<file path="config.mk">
export PLATFORM = ihp-sg13g2
export DESIGN_NAME = sram_sqi_arbiter
export DESIGN_NICKNAME = d
export VERILOG_FILES = /design/src/rtl/sram_sqi_arbiter.sv
export SDC_FILE = /design/constraint.sdc
export NUM_CORES = 1
export LEC_CHECK = 0
export BUFFER_PORTS_ARGS = -buffer_cell sg13g2_buf_2
export CORE_MARGIN = 20
export CORE_UTILIZATION = 58
export CTS_BUF_LIST = sg13g2_buf_16
export DETAILED_ROUTE_END_ITERATION = 10
export PLACE_DENSITY = 0.86
export SLEW_MARGIN = 10
export SYNTH_ARGS = -nofsm -noshare
export SYNTH_HDL_FRONTEND = slang
export SYNTH_SLANG_ARGS = --single-unit
export TNS_END_PERCENT = 30
</file>
<file path="constraint.sdc">
create_clock -name clock -period 2.6 [get_ports clock]
set_input_delay 0.26 -clock clock [delete_from_list [all_inputs] [get_ports clock]]
set_output_delay 0.26 -clock clock [all_outputs]
set_load 0.03 [all_outputs]
</file>
<file path="src/rtl/sram_sqi_arbiter.sv">
// Two-port round-robin arbiter driving a single quad-SPI (SQI) SRAM, one byte per transaction.
// Each nibble spends one cycle with sram_clock low and one high; read data is sampled at the end of the high cycle.
module sram_sqi_arbiter #(
  parameter logic [7:0] CMD_WRITE     = 8'h02,
  parameter logic [7:0] CMD_READ      = 8'h03,
  parameter int         DUMMY_NIBBLES = 2
) (
  input  logic        clock,
  input  logic        reset,
  input  logic        a_valid,
  input  logic        a_write,
  input  logic [23:0] a_addr,
  input  logic [7:0]  a_wdata,
  output logic        a_ready,
  input  logic        b_valid,
  input  logic        b_write,
  input  logic [23:0] b_addr,
  input  logic [7:0]  b_wdata,
  output logic        b_ready,
  output logic        rsp_valid,
  output logic        rsp_id,
  output logic [7:0]  rsp_rdata,
  output logic        busy,
  output logic        sram_clock,
  output logic        sram_cs,
  output logic        sram_sio_oe,
  output logic [3:0]  sram_sio_dout,
  input  logic [3:0]  sram_sio_din
);

  typedef enum logic [2:0] {S_IDLE, S_CMD, S_ADDR, S_DUMMY, S_DATA, S_DONE} state_t;

  localparam logic [2:0] DUMMY_LAST = 3'(DUMMY_NIBBLES - 1);

  state_t      state_q, state_d;
  logic        last_b_q, last_b_d;
  logic        wr_q, wr_d;
  logic        id_q, id_d;
  logic [23:0] addr_q, addr_d;
  logic [7:0]  wdata_q, wdata_d;
  logic        phase_q, phase_d;
  logic [2:0]  nib_q, nib_d;
  logic [3:0]  rd_hi_q, rd_hi_d;
  logic [7:0]  rdata_q, rdata_d;
  logic        gnt_a, gnt_b, active;
  logic [7:0]  opcode;
  logic [23:0] addr_sh;

  // On contention the port that did not win last time takes the grant.
  assign gnt_b   = b_valid && (!a_valid || !last_b_q);
  assign gnt_a   = a_valid && !gnt_b;
  assign a_ready = !reset && (state_q == S_IDLE) && gnt_a;
  assign b_ready = !reset && (state_q == S_IDLE) && gnt_b;

  always_comb begin
    state_d  = state_q;
    last_b_d = last_b_q;
    wr_d     = wr_q;
    id_d     = id_q;
    addr_d   = addr_q;
    wdata_d  = wdata_q;
    phase_d  = phase_q;
    nib_d    = nib_q;
    rd_hi_d  = rd_hi_q;
    rdata_d  = rdata_q;
    case (state_q)
      S_IDLE: begin
        if (gnt_a || gnt_b) begin
          state_d  = S_CMD;
          wr_d     = gnt_b ? b_write : a_write;
          addr_d   = gnt_b ? b_addr : a_addr;
          wdata_d  = gnt_b ? b_wdata : a_wdata;
          id_d     = gnt_b;
          last_b_d = gnt_b;
          phase_d  = 1'b0;
          nib_d    = 3'd0;
        end
      end
      S_CMD, S_ADDR, S_DUMMY, S_DATA: begin
        phase_d = !phase_q;
        if (phase_q) begin
          nib_d = nib_q + 3'd1;
          case (state_q)
            S_CMD: if (nib_q == 3'd1) begin state_d = S_ADDR; nib_d = 3'd0; end
            S_ADDR: if (nib_q == 3'd5) begin
              state_d = wr_q ? S_DATA : S_DUMMY;
              nib_d   = 3'd0;
            end
            S_DUMMY: if (nib_q == DUMMY_LAST) begin state_d = S_DATA; nib_d = 3'd0; end
            default: begin
              if (nib_q == 3'd0) begin
                rd_hi_d = sram_sio_din;
              end else begin
                state_d = S_DONE;
                nib_d   = 3'd0;
                if (!wr_q) rdata_d = {rd_hi_q, sram_sio_din};
              end
            end
          endcase
        end
      end
      S_DONE:  state_d = S_IDLE;
      default: state_d = S_IDLE;
    endcase
  end

  always_ff @(posedge clock or posedge reset) begin
    if (reset) begin
      state_q  <= S_IDLE;
      last_b_q <= 1'b1;
      wr_q     <= 1'b0;
      id_q     <= 1'b0;
      addr_q   <= 24'h0;
      wdata_q  <= 8'h0;
      phase_q  <= 1'b0;
      nib_q    <= 3'd0;
      rd_hi_q  <= 4'h0;
      rdata_q  <= 8'h0;
    end else begin
      state_q  <= state_d;
      last_b_q <= last_b_d;
      wr_q     <= wr_d;
      id_q     <= id_d;
      addr_q   <= addr_d;
      wdata_q  <= wdata_d;
      phase_q  <= phase_d;
      nib_q    <= nib_d;
      rd_hi_q  <= rd_hi_d;
      rdata_q  <= rdata_d;
    end
  end

  // Pin outputs decode straight from state so reset forces them idle at once.
  assign active      = (state_q == S_CMD) || (state_q == S_ADDR) ||
                       (state_q == S_DUMMY) || (state_q == S_DATA);
  assign sram_cs     = !active;
  assign sram_clock  = active && phase_q;
  assign sram_sio_oe = (state_q == S_CMD) || (state_q == S_ADDR) ||
                       ((state_q == S_DATA) && wr_q);
  assign busy        = (state_q != S_IDLE);
  assign rsp_valid   = (state_q == S_DONE);
  assign rsp_id      = id_q;
  assign rsp_rdata   = rdata_q;
  assign opcode      = wr_q ? CMD_WRITE : CMD_READ;
  assign addr_sh     = addr_q << {nib_q, 2'b00};

  always_comb begin
    sram_sio_dout = 4'h0;
    case (state_q)
      S_CMD:   sram_sio_dout = nib_q[0] ? opcode[3:0] : opcode[7:4];
      S_ADDR:  sram_sio_dout = addr_sh[23:20];
      S_DATA:  if (wr_q) sram_sio_dout = nib_q[0] ? wdata_q[3:0] : wdata_q[7:4];
      default: sram_sio_dout = 4'h0;
    endcase
  end

endmodule

</file>
Yosys cells after proc, flatten, opt, wreduce, memory -nomap -nowiden. Cells that the tools add are included.

Bits in registers: 54. Latch bits: 0. Bits in writable memories: 0. ROM bits: 0. Memories: 0.

Add/sub/neg operators: 1. $mul: 0. Div/mod/pow operators: 0. $lt $le $gt $ge: 0. Eq/ne operators: 13. Shift-type cells: 1. Muxes and demuxes: 26. Bitwise gates (word level): 3. Reductions and logical operators: 32.

Operators by type and width (count): 3-bit two-way mux (12); 24-bit two-way mux (1); 24-bit by 5-bit << shifter with 24-bit output (1); 3-bit case mux with 2 select lines (3); 4-bit case mux with 3 select lines (1); 3-bit equality test, second input constant (3); 3-bit inequality test, second input constant (3); 3-bit case mux with 3 select lines (1); 4-bit two-way mux (2); 8-bit two-way mux (1); 1-bit logical AND (7); 3-bit by 1-bit equality test with 1-bit output, second input constant (2); 3-bit by 2-bit equality test with 1-bit output, second input constant (2); 1-bit logical NOT (6); 3-bit logical NOT (2); 1-bit logical OR (6); 6-bit AND reduction (1); 5-bit inequality test, second input constant (1); 5-bit AND reduction (1); 2-bit AND reduction (2); 4-bit AND reduction (1); 4-bit OR reduction (1); 3-bit by 1-bit adder with 3-bit output, second input constant (1); 1-bit two-way mux (3); 10 further kinds (12).

Depth between registers and ports, before layout. Gate-level depths: netlist (run 1).

Depth in word-level cells: 8. Depth in mapped cells: 7. Depth with buffers taken out: 5.

Least setup slack after synthesis (run 1). No wires, ideal clock.

Kind: reg2out. Start: register state_q[2]. End: output a_ready. Arrival time: 1.105 ns. Required time: 2.340 ns. Setup slack: 1.235 ns. Cell stages (with the launch flop): 6. Buffers on the path: 3. Cell sequence: dfrbpq_1 -> buf_4 -> or3_1 -> buf_4 -> buf_2 -> nor4_1.

Cells in the longest elaborated chain, start to end: 3.

RTL lines: start: declaration (RTL line 35) `state_t state_q, state_d;`; start signal: assignment (RTL line 120) `state_q <= state_d;`; 3-bit logical NOT (RTL line 52) `assign a_ready = !reset && (state_q == S_IDLE) && gnt_a;`; 1-bit logical AND (2 in a row) (RTL line 52); end: declaration (RTL line 14) `output logic a_ready,`.

Every way passes these cells.

Worst setup path after layout (run 1).
Start: register nib_q[0]. End: output sram_sio_dout[0].

Cells in the longest elaborated chain, start to end: 3. Elaborated cells between the ends (all ways): 5. Classes of those cells: shift: 1; mux: 4.

RTL lines: start: declaration (RTL line 42) `logic [2:0] nib_q, nib_d;`; start signal: assignment (RTL line 127) `nib_q <= nib_d;`; parallel branches: the longest is 2 deep, another holds 24-bit by 5-bit << shifter with 24-bit output; 4-bit case mux with 3 select lines * (RTL line 149) `case (state_q)`; end: declaration (RTL line 27) `output logic [3:0] sram_sio_dout,`.

Mark *: on every way between the ends.

==> results of run 1 <==
[sequential cells by signal, summed over array words and instances (netlist names)]
| signal | cells |
|---|---|
| phase_q | 1 |
| rsp_id | 1 |
| nib_q | 3 |
| rsp_rdata | 8 |
| addr_q | 24 |
| last_b_q | 1 |
| wdata_q | 8 |
| rd_hi_q | 4 |
| wr_q | 1 |
| state_q | 3 |
[layer usage]
layer,global-route usage,wire [um],up-vias
Metal2,0.254,7210,1378
Metal3,0.137,5610,109
Metal1,-,-,1516
Metal4,0.00337,698,0
Metal5,0,0,-
[through the flow]
step	hold slack, ns	std cells	utilization	setup WS, ns
2_1_floorplan	0.298	358	-	1.19
4_1_cts	0.272	477	0.749	0.906
3_3_place_gp	0.297	466	0.704	1.11
3_5_place_dp	0.293	466	0.704	1.09
5_1_grt	0.270	477	0.749	0.816
6_report	0.283	477	0.749	0.892
[cell families (layout without fill, tap and decap cells)]
logic type             Yosys count  in the layout  share of synthesized area
XOR/XNOR                         1              1                    0.00255
flip-flops                      54             54                      0.464
AO/OA/AOI/OAI                  133            133                      0.238
buffers and inverters           71            190                     0.0904
AND/OR/NAND/NOR                 79             79                      0.135
multiplexers                    20             20                     0.0706
[power breakdown]
group	switching (mW)	total (mW)	internal, mW
Clock	0.238	0.743	0.505
Combinational	0.887	1.53	0.644
Sequential	0.180	1.88	1.70
Total	1.30	4.15	2.85
[cells in the final DEF, fill, tap and decap left out, drive strengths merged]
cell type,synthesis,layout
a21oi,9,9
nor4,3,3
nand3,7,7
inv,44,46
buf,27,144
a21o,36,36
and3,4,4
nor2b,8,8
nor3,9,9
xnor2,1,1
or4,1,1
nor2,8,8
nand2,10,10
and4,1,1
or2,3,3
a22oi,5,5
o21ai,82,82
nand3b,5,5
or3,2,2
mux4,2,2
mux2,18,18
and2,5,5
a221oi,1,1
dfrbpq,54,54
nand4,5,5
nand2b,8,8
[critical path, delay by kind of cell, from the launching register on]
family / cells / cell delay (ns)
compound gates: 1 / 0.10
buf+inv: 3 / 0.53
flops: 1 / 0.25
mux: 1 / 0.20
simple gates: 2 / 0.21
[cell usage after synthesis (4+ instances only)]
| cell type | number | area [sq um] |
|---|---|---|
| buf_1 | 16 | 116 |
| a21o_1 | 36 | 457 |
| o21ai_1 | 82 | 744 |
| nor2b_1 | 8 | 72.6 |
| and2_1 | 5 | 45.4 |
| inv_1 | 44 | 240 |
| and3_1 | 4 | 50.8 |
| nor3_1 | 7 | 63.5 |
| buf_2 | 5 | 45.4 |
| nand4_1 | 5 | 54.4 |
| a22oi_1 | 5 | 54.2 |
| nand2_1 | 10 | 72.6 |
| nor2_1 | 7 | 50.8 |
| dfrbpq_1 | 54 | 2650 |
| nand3b_1 | 5 | 63.5 |
| a21oi_1 | 8 | 72.6 |
| nand3_1 | 7 | 63.5 |
| mux2_1 | 18 | 327 |
| nand2b_1 | 8 | 72.6 |
[area by class of cell]
class	instances	area share
Clock inverter	2	0.00156
Sequential cell	54	0.378
Clock buffer	9	0.0584
Timing Repair Buffer	135	0.164
Inverter	44	0.0342
Multi-Input combinational cell	233	0.363
[worst max path at each step]
| stage | start | end | slack, ns | cells after the start |
|---|---|---|---|---|
| 6_report | nib_q[0] | sram_sio_dout[0] | 0.89 | 7 |
| 3_5_place_dp | b_valid | addr_q[3] | 1.09 | 7 |
| 5_1_grt | nib_q[0] | sram_sio_dout[0] | 0.82 | 7 |
| 3_3_place_gp | b_valid | addr_q[11] | 1.11 | 7 |
| 4_1_cts | nib_q[0] | sram_sio_dout[0] | 0.91 | 7 |
| 2_1_floorplan | reset | addr_q[0] | 1.19 | 1 |
==> results.md, run 1 <==
* Max incr delay on CP at approximately 0.25 ns
* Hold path cells at 2
* Clock Tree Root: buf_16
* Overall Global Routing Usage at 0.0949
* Hold Path Class: primary input to flop
* Clock Skew at 0.00204 ns
* R2r startpoint: state_q[1]
* FF-to-FF path depth at 7
* Maximum buffer depth of the clock tree at 2
* Std cell rows at 25
* Slew Limit Fails at 0
* Worst-path cell chain: buf_1 -> buf_1 -> mux2_1 -> a22oi_1 -> or4_1 -> nand4_1 -> buf_2
* Top_reg_cell synth: dfrbpq_1
* CP Max Fanout at 7
* First-pass GRT wire length at 20700 um
* Syn nets at 432
* Worst-skew pair later-pin latency at 0.16 ns
* Remaining antenna violation count at 0
* Die span in x at about 140 um
* CTS H-tree depth at 3
* Initial drt markers at about 160
* Worst-margin pin slew at roughly 0.37 ns
* Multi-input gate area at between 0.002 and 0.003 sq mm
* Full die area at around 0.019 sq mm
* DR vias/cell at 6.30
* Core area at just over 0.009 sq mm
* Post-Syn Area at roughly 0.0057 sq mm
* Final net count at ~550
* Resized cells post-CTS at 0
* Gr ovfl total at 0
* Max IR drop VDD at 5.75 mV
* Max-cap viol count at 0
* Leakage at 201 nW
* GPL Wtd Cong at 0.577
* Synthesis-stage register bit count at 54
* Achievable clock frequency at 0.585 GHz
* Final min period at roughly 1.7 ns
* Worst Setup End Kind: output port
* CTS Hold Buffers Added at 0
* Syn. warnings at 1
* Req. time, crit path at 2.34 ns
* Layout cell share with drive strength beyond 1 at 0.224
* Antenna cells at 0
* Rel. slew slack at 0.852
* R2r endpoint: addr_q[6]
* Final WL at around 14000 um
* Arr. time, crit path at roughly 1.5 ns
* Sequential share of the synthesized area at 0.464
* Fill cell count at ~400
* Starting Density at 0.610
* CTS Buf Count at 9
* Pwr Density at between 500 and 600 mW/mm^2
* Synthesis-to-layout area growth at 22.7%
* Largest net degree at the start of global routing at 9
* IO Port Bufs at 93
* Non-Filler Cell Area, Final at approximately 0.007 sq mm
* # Taps at 0
* Netlist cell types at 32
* Die height at 139 um
* Initial antenna violation count at 0
* Setup TNS at 0 ns
* CP dominant cell by count: buf_1
* CTS Sinks at 54
* Final hold viol count at 0
* Pre-antenna DRT Iters at 4
* CTS tree: built
* Outcome: finished, final reports clean
* Post-DP HPWL at about 11000 um
* Max-fanout violation count at 0
* Vias in the first global route at about 3100
* Ports at 94
* Total design power at between 4 and 5 mW
* DR vias at about 3000
* Slowest CP cell: dfrbpq_1
* CTS clk-pin slew, worst paths at ~0.02 ns
* Post-CTS setup repair buffer count at 0
* DRC errors left at 0
* Syn_area_per_cell at ~16 sq um
* Worst hold start: a_wdata[5]
* FF-to-FF setup slack at about 1.1 ns
* RSZ-0062 raised after global routing: no
* Period utilization at 0.657
* WL/cell at ~28 um
* Hold Path End: wdata_q[5]
* Kind of critical path: flop to output port
* Setup-failing EPs final at 0
* Post-Place Cell Area at roughly 0.0066 sq mm
* Synthesized instance count at 358
* CP Launch Type: flop
* Register area at roughly 0.0026 sq mm
Note: power is estimated with default switching activity, not from simulation.
==> inputs of run 2 (changes only) <==
Settings changed: CORE_UTILIZATION 58 to 49, PLACE_DENSITY 0.86 to 0.77.
Clock period 2.6 ns to 1.5 ns, I/O delays scaled along.
==> results.md, run 2 (synthesis gave the netlist of run 1 again) <==
* Outcome: finished, final reports clean
* Post-DP HPWL at roughly 10000 um
* Layout cell share with drive strength beyond 1 at 0.231
* DR vias/cell at about 6.0
* Vias in the first global route at about 3000
* Pre-antenna DRT Iters at 4
* Setup TNS at 0 ns
* Largest net degree at the start of global routing at 9
* Kind of critical path: flop to output port
* Final hold viol count at 0
* Most common cell after layout, fill and taps aside: buf_2
* GR Util Metal3 at 0.118
* Pre-CTS setup slack at between 0.2 and 0.25 ns
* Remaining antenna violation count at 0
* IO Port Bufs at 93
* Core area at 0.0110 sq mm
* Final WS setup at around 0.12 ns
* Worst-margin pin slew at 0.357 ns
* Post-Place Cell Area at roughly 0.0067 sq mm
* CTS clk-pin slew, worst paths at roughly 0.02 ns
* Non-Filler Cell Area, Final at around 0.007 sq mm
* Max IR drop VDD at 22.6 mV
* Req. time, crit path at 1.35 ns
* Slew Limit Fails at 0
* CTS tree: built
* Starting Density at 0.520
* Grt Metal4 use at 0.00278
* Initial drt markers at around 240
* WL/cell at roughly 26 um
* First-pass GRT wire length at around 20000 um
* Initial antenna violation count at 0
* Antenna cells at 0
* Full die area at 0.0219 sq mm
* DRC errors left at 0
* CP Launch Type: flop
* Final WL at 12800 um
* Overall Global Routing Usage at 0.0803
* Max-cap viol count at 0
* CTS Buf Count at 9
* Pwr Density at roughly 1000 mW/mm^2
* Ports at 94
* GPL Wtd Cong at ~0.55
* # Taps at 0
* DR vias at just under 3000
* Clock Skew at 0.00245 ns
* Final net count at 563
* Grt peak-use layer: Metal2
* Max-fanout violation count at 0
* Std cell rows at 27
* CTS H-tree depth at 3
* Max reg flops at 24
* Worst Setup End Kind: output port
* Metal2 Resource Use GR at 0.212
* Leakage at 291 nW
* Period utilization at 0.921
* Rel. slew slack at 0.858
* Post-CTS setup repair buffer count at 0
* Hold Path Class: primary input to flop
* Die span in x at approximately 150 um
* Commonest cells after routing, fill and taps aside: 99 x buf_2, 82 x o21ai_1, 54 x dfrbpq_1
* RSZ-0062 raised after global routing: no
* Gr ovfl total at 0
* CTS Sinks at 54
* Fin util at 0.648
* Clock Tree Root: buf_16
* Final min period at 1.38 ns
* Achievable clock frequency at 0.724 GHz
* Die height at around 150 um
* Synthesis-to-layout area growth at 24.7%
* Maximum buffer depth of the clock tree at 2
* CP Max Fanout at 8
* Total design power at about 7.2 mW
* Arr. time, crit path at ~1.2 ns
* Setup-failing EPs final at 0
* Worst-skew pair later-pin latency at 0.16 ns
* Most flops, register: addr_q
==> run 2: report_power, final <==
group	internal, mW	switching (mW)
combinational	1.16	1.52
clock	0.875	0.399
sequential	2.94	0.298
total	4.98	2.21
==> run 2: path summary, 6_finish.rpt <==
kind	startpoint	end	depth (start not counted)	slack (ns)
setup / recovery	nib_q[1]	sram_sio_dout[1]	6	0.12
hold / removal	a_wdata[6]	wdata_q[6]	2	0.17
setup reg to reg	state_q[0]	addr_q[11]	7	0.17
hold reg to reg	rsp_id	rsp_id	2	0.30
max in group asynchronous	reset	rsp_rdata[3]	4	0.73
min in group asynchronous	reset	addr_q[13]	2	0.40
==> run 2: worst max-delay path, stage by stage, from the launching register on <==
cell and delay (ns):
dfrbpq_1 0.22, buf_1 0.20, inv_1 0.14, and3_1 0.11
o21ai_1 0.09, nand4_1 0.15, buf_2 0.15
==> run 2: area by class of cell <==
cell class | instances | area, sq um
multi-input cells | 233 | 2540
clock inverters | 2 | 10.9
clock buffers | 9 | 408
fillers | 552 | 3860
repair buffers | 147 | 1260
inverters | 44 | 240
flip-flops and latches | 54 | 2650
==> run 2: metal layers <==
layer | share of wire | wire length (um)
Metal2 | 0.55 | 7090
Metal3 | 0.40 | 5190
Metal4 | 0.044 | 562
Metal5 | 0 | 0
==> run 2: timing repair <==
item                       4_1_cts  5_1_grt
setup endpoints to repair        0        3
hold buffers                     0        0
gates resized for setup          0        1
hold endpoints to repair         0        0
==> run 2: through the flow <==
stage / instances / hold WS, ns
after floorplan: 358 / 0.274
after global placement: 478 / 0.293
after detailed placement: 478 / 0.292
after CTS: 489 / 0.164
after global routing: 489 / 0.160
final: 489 / 0.175
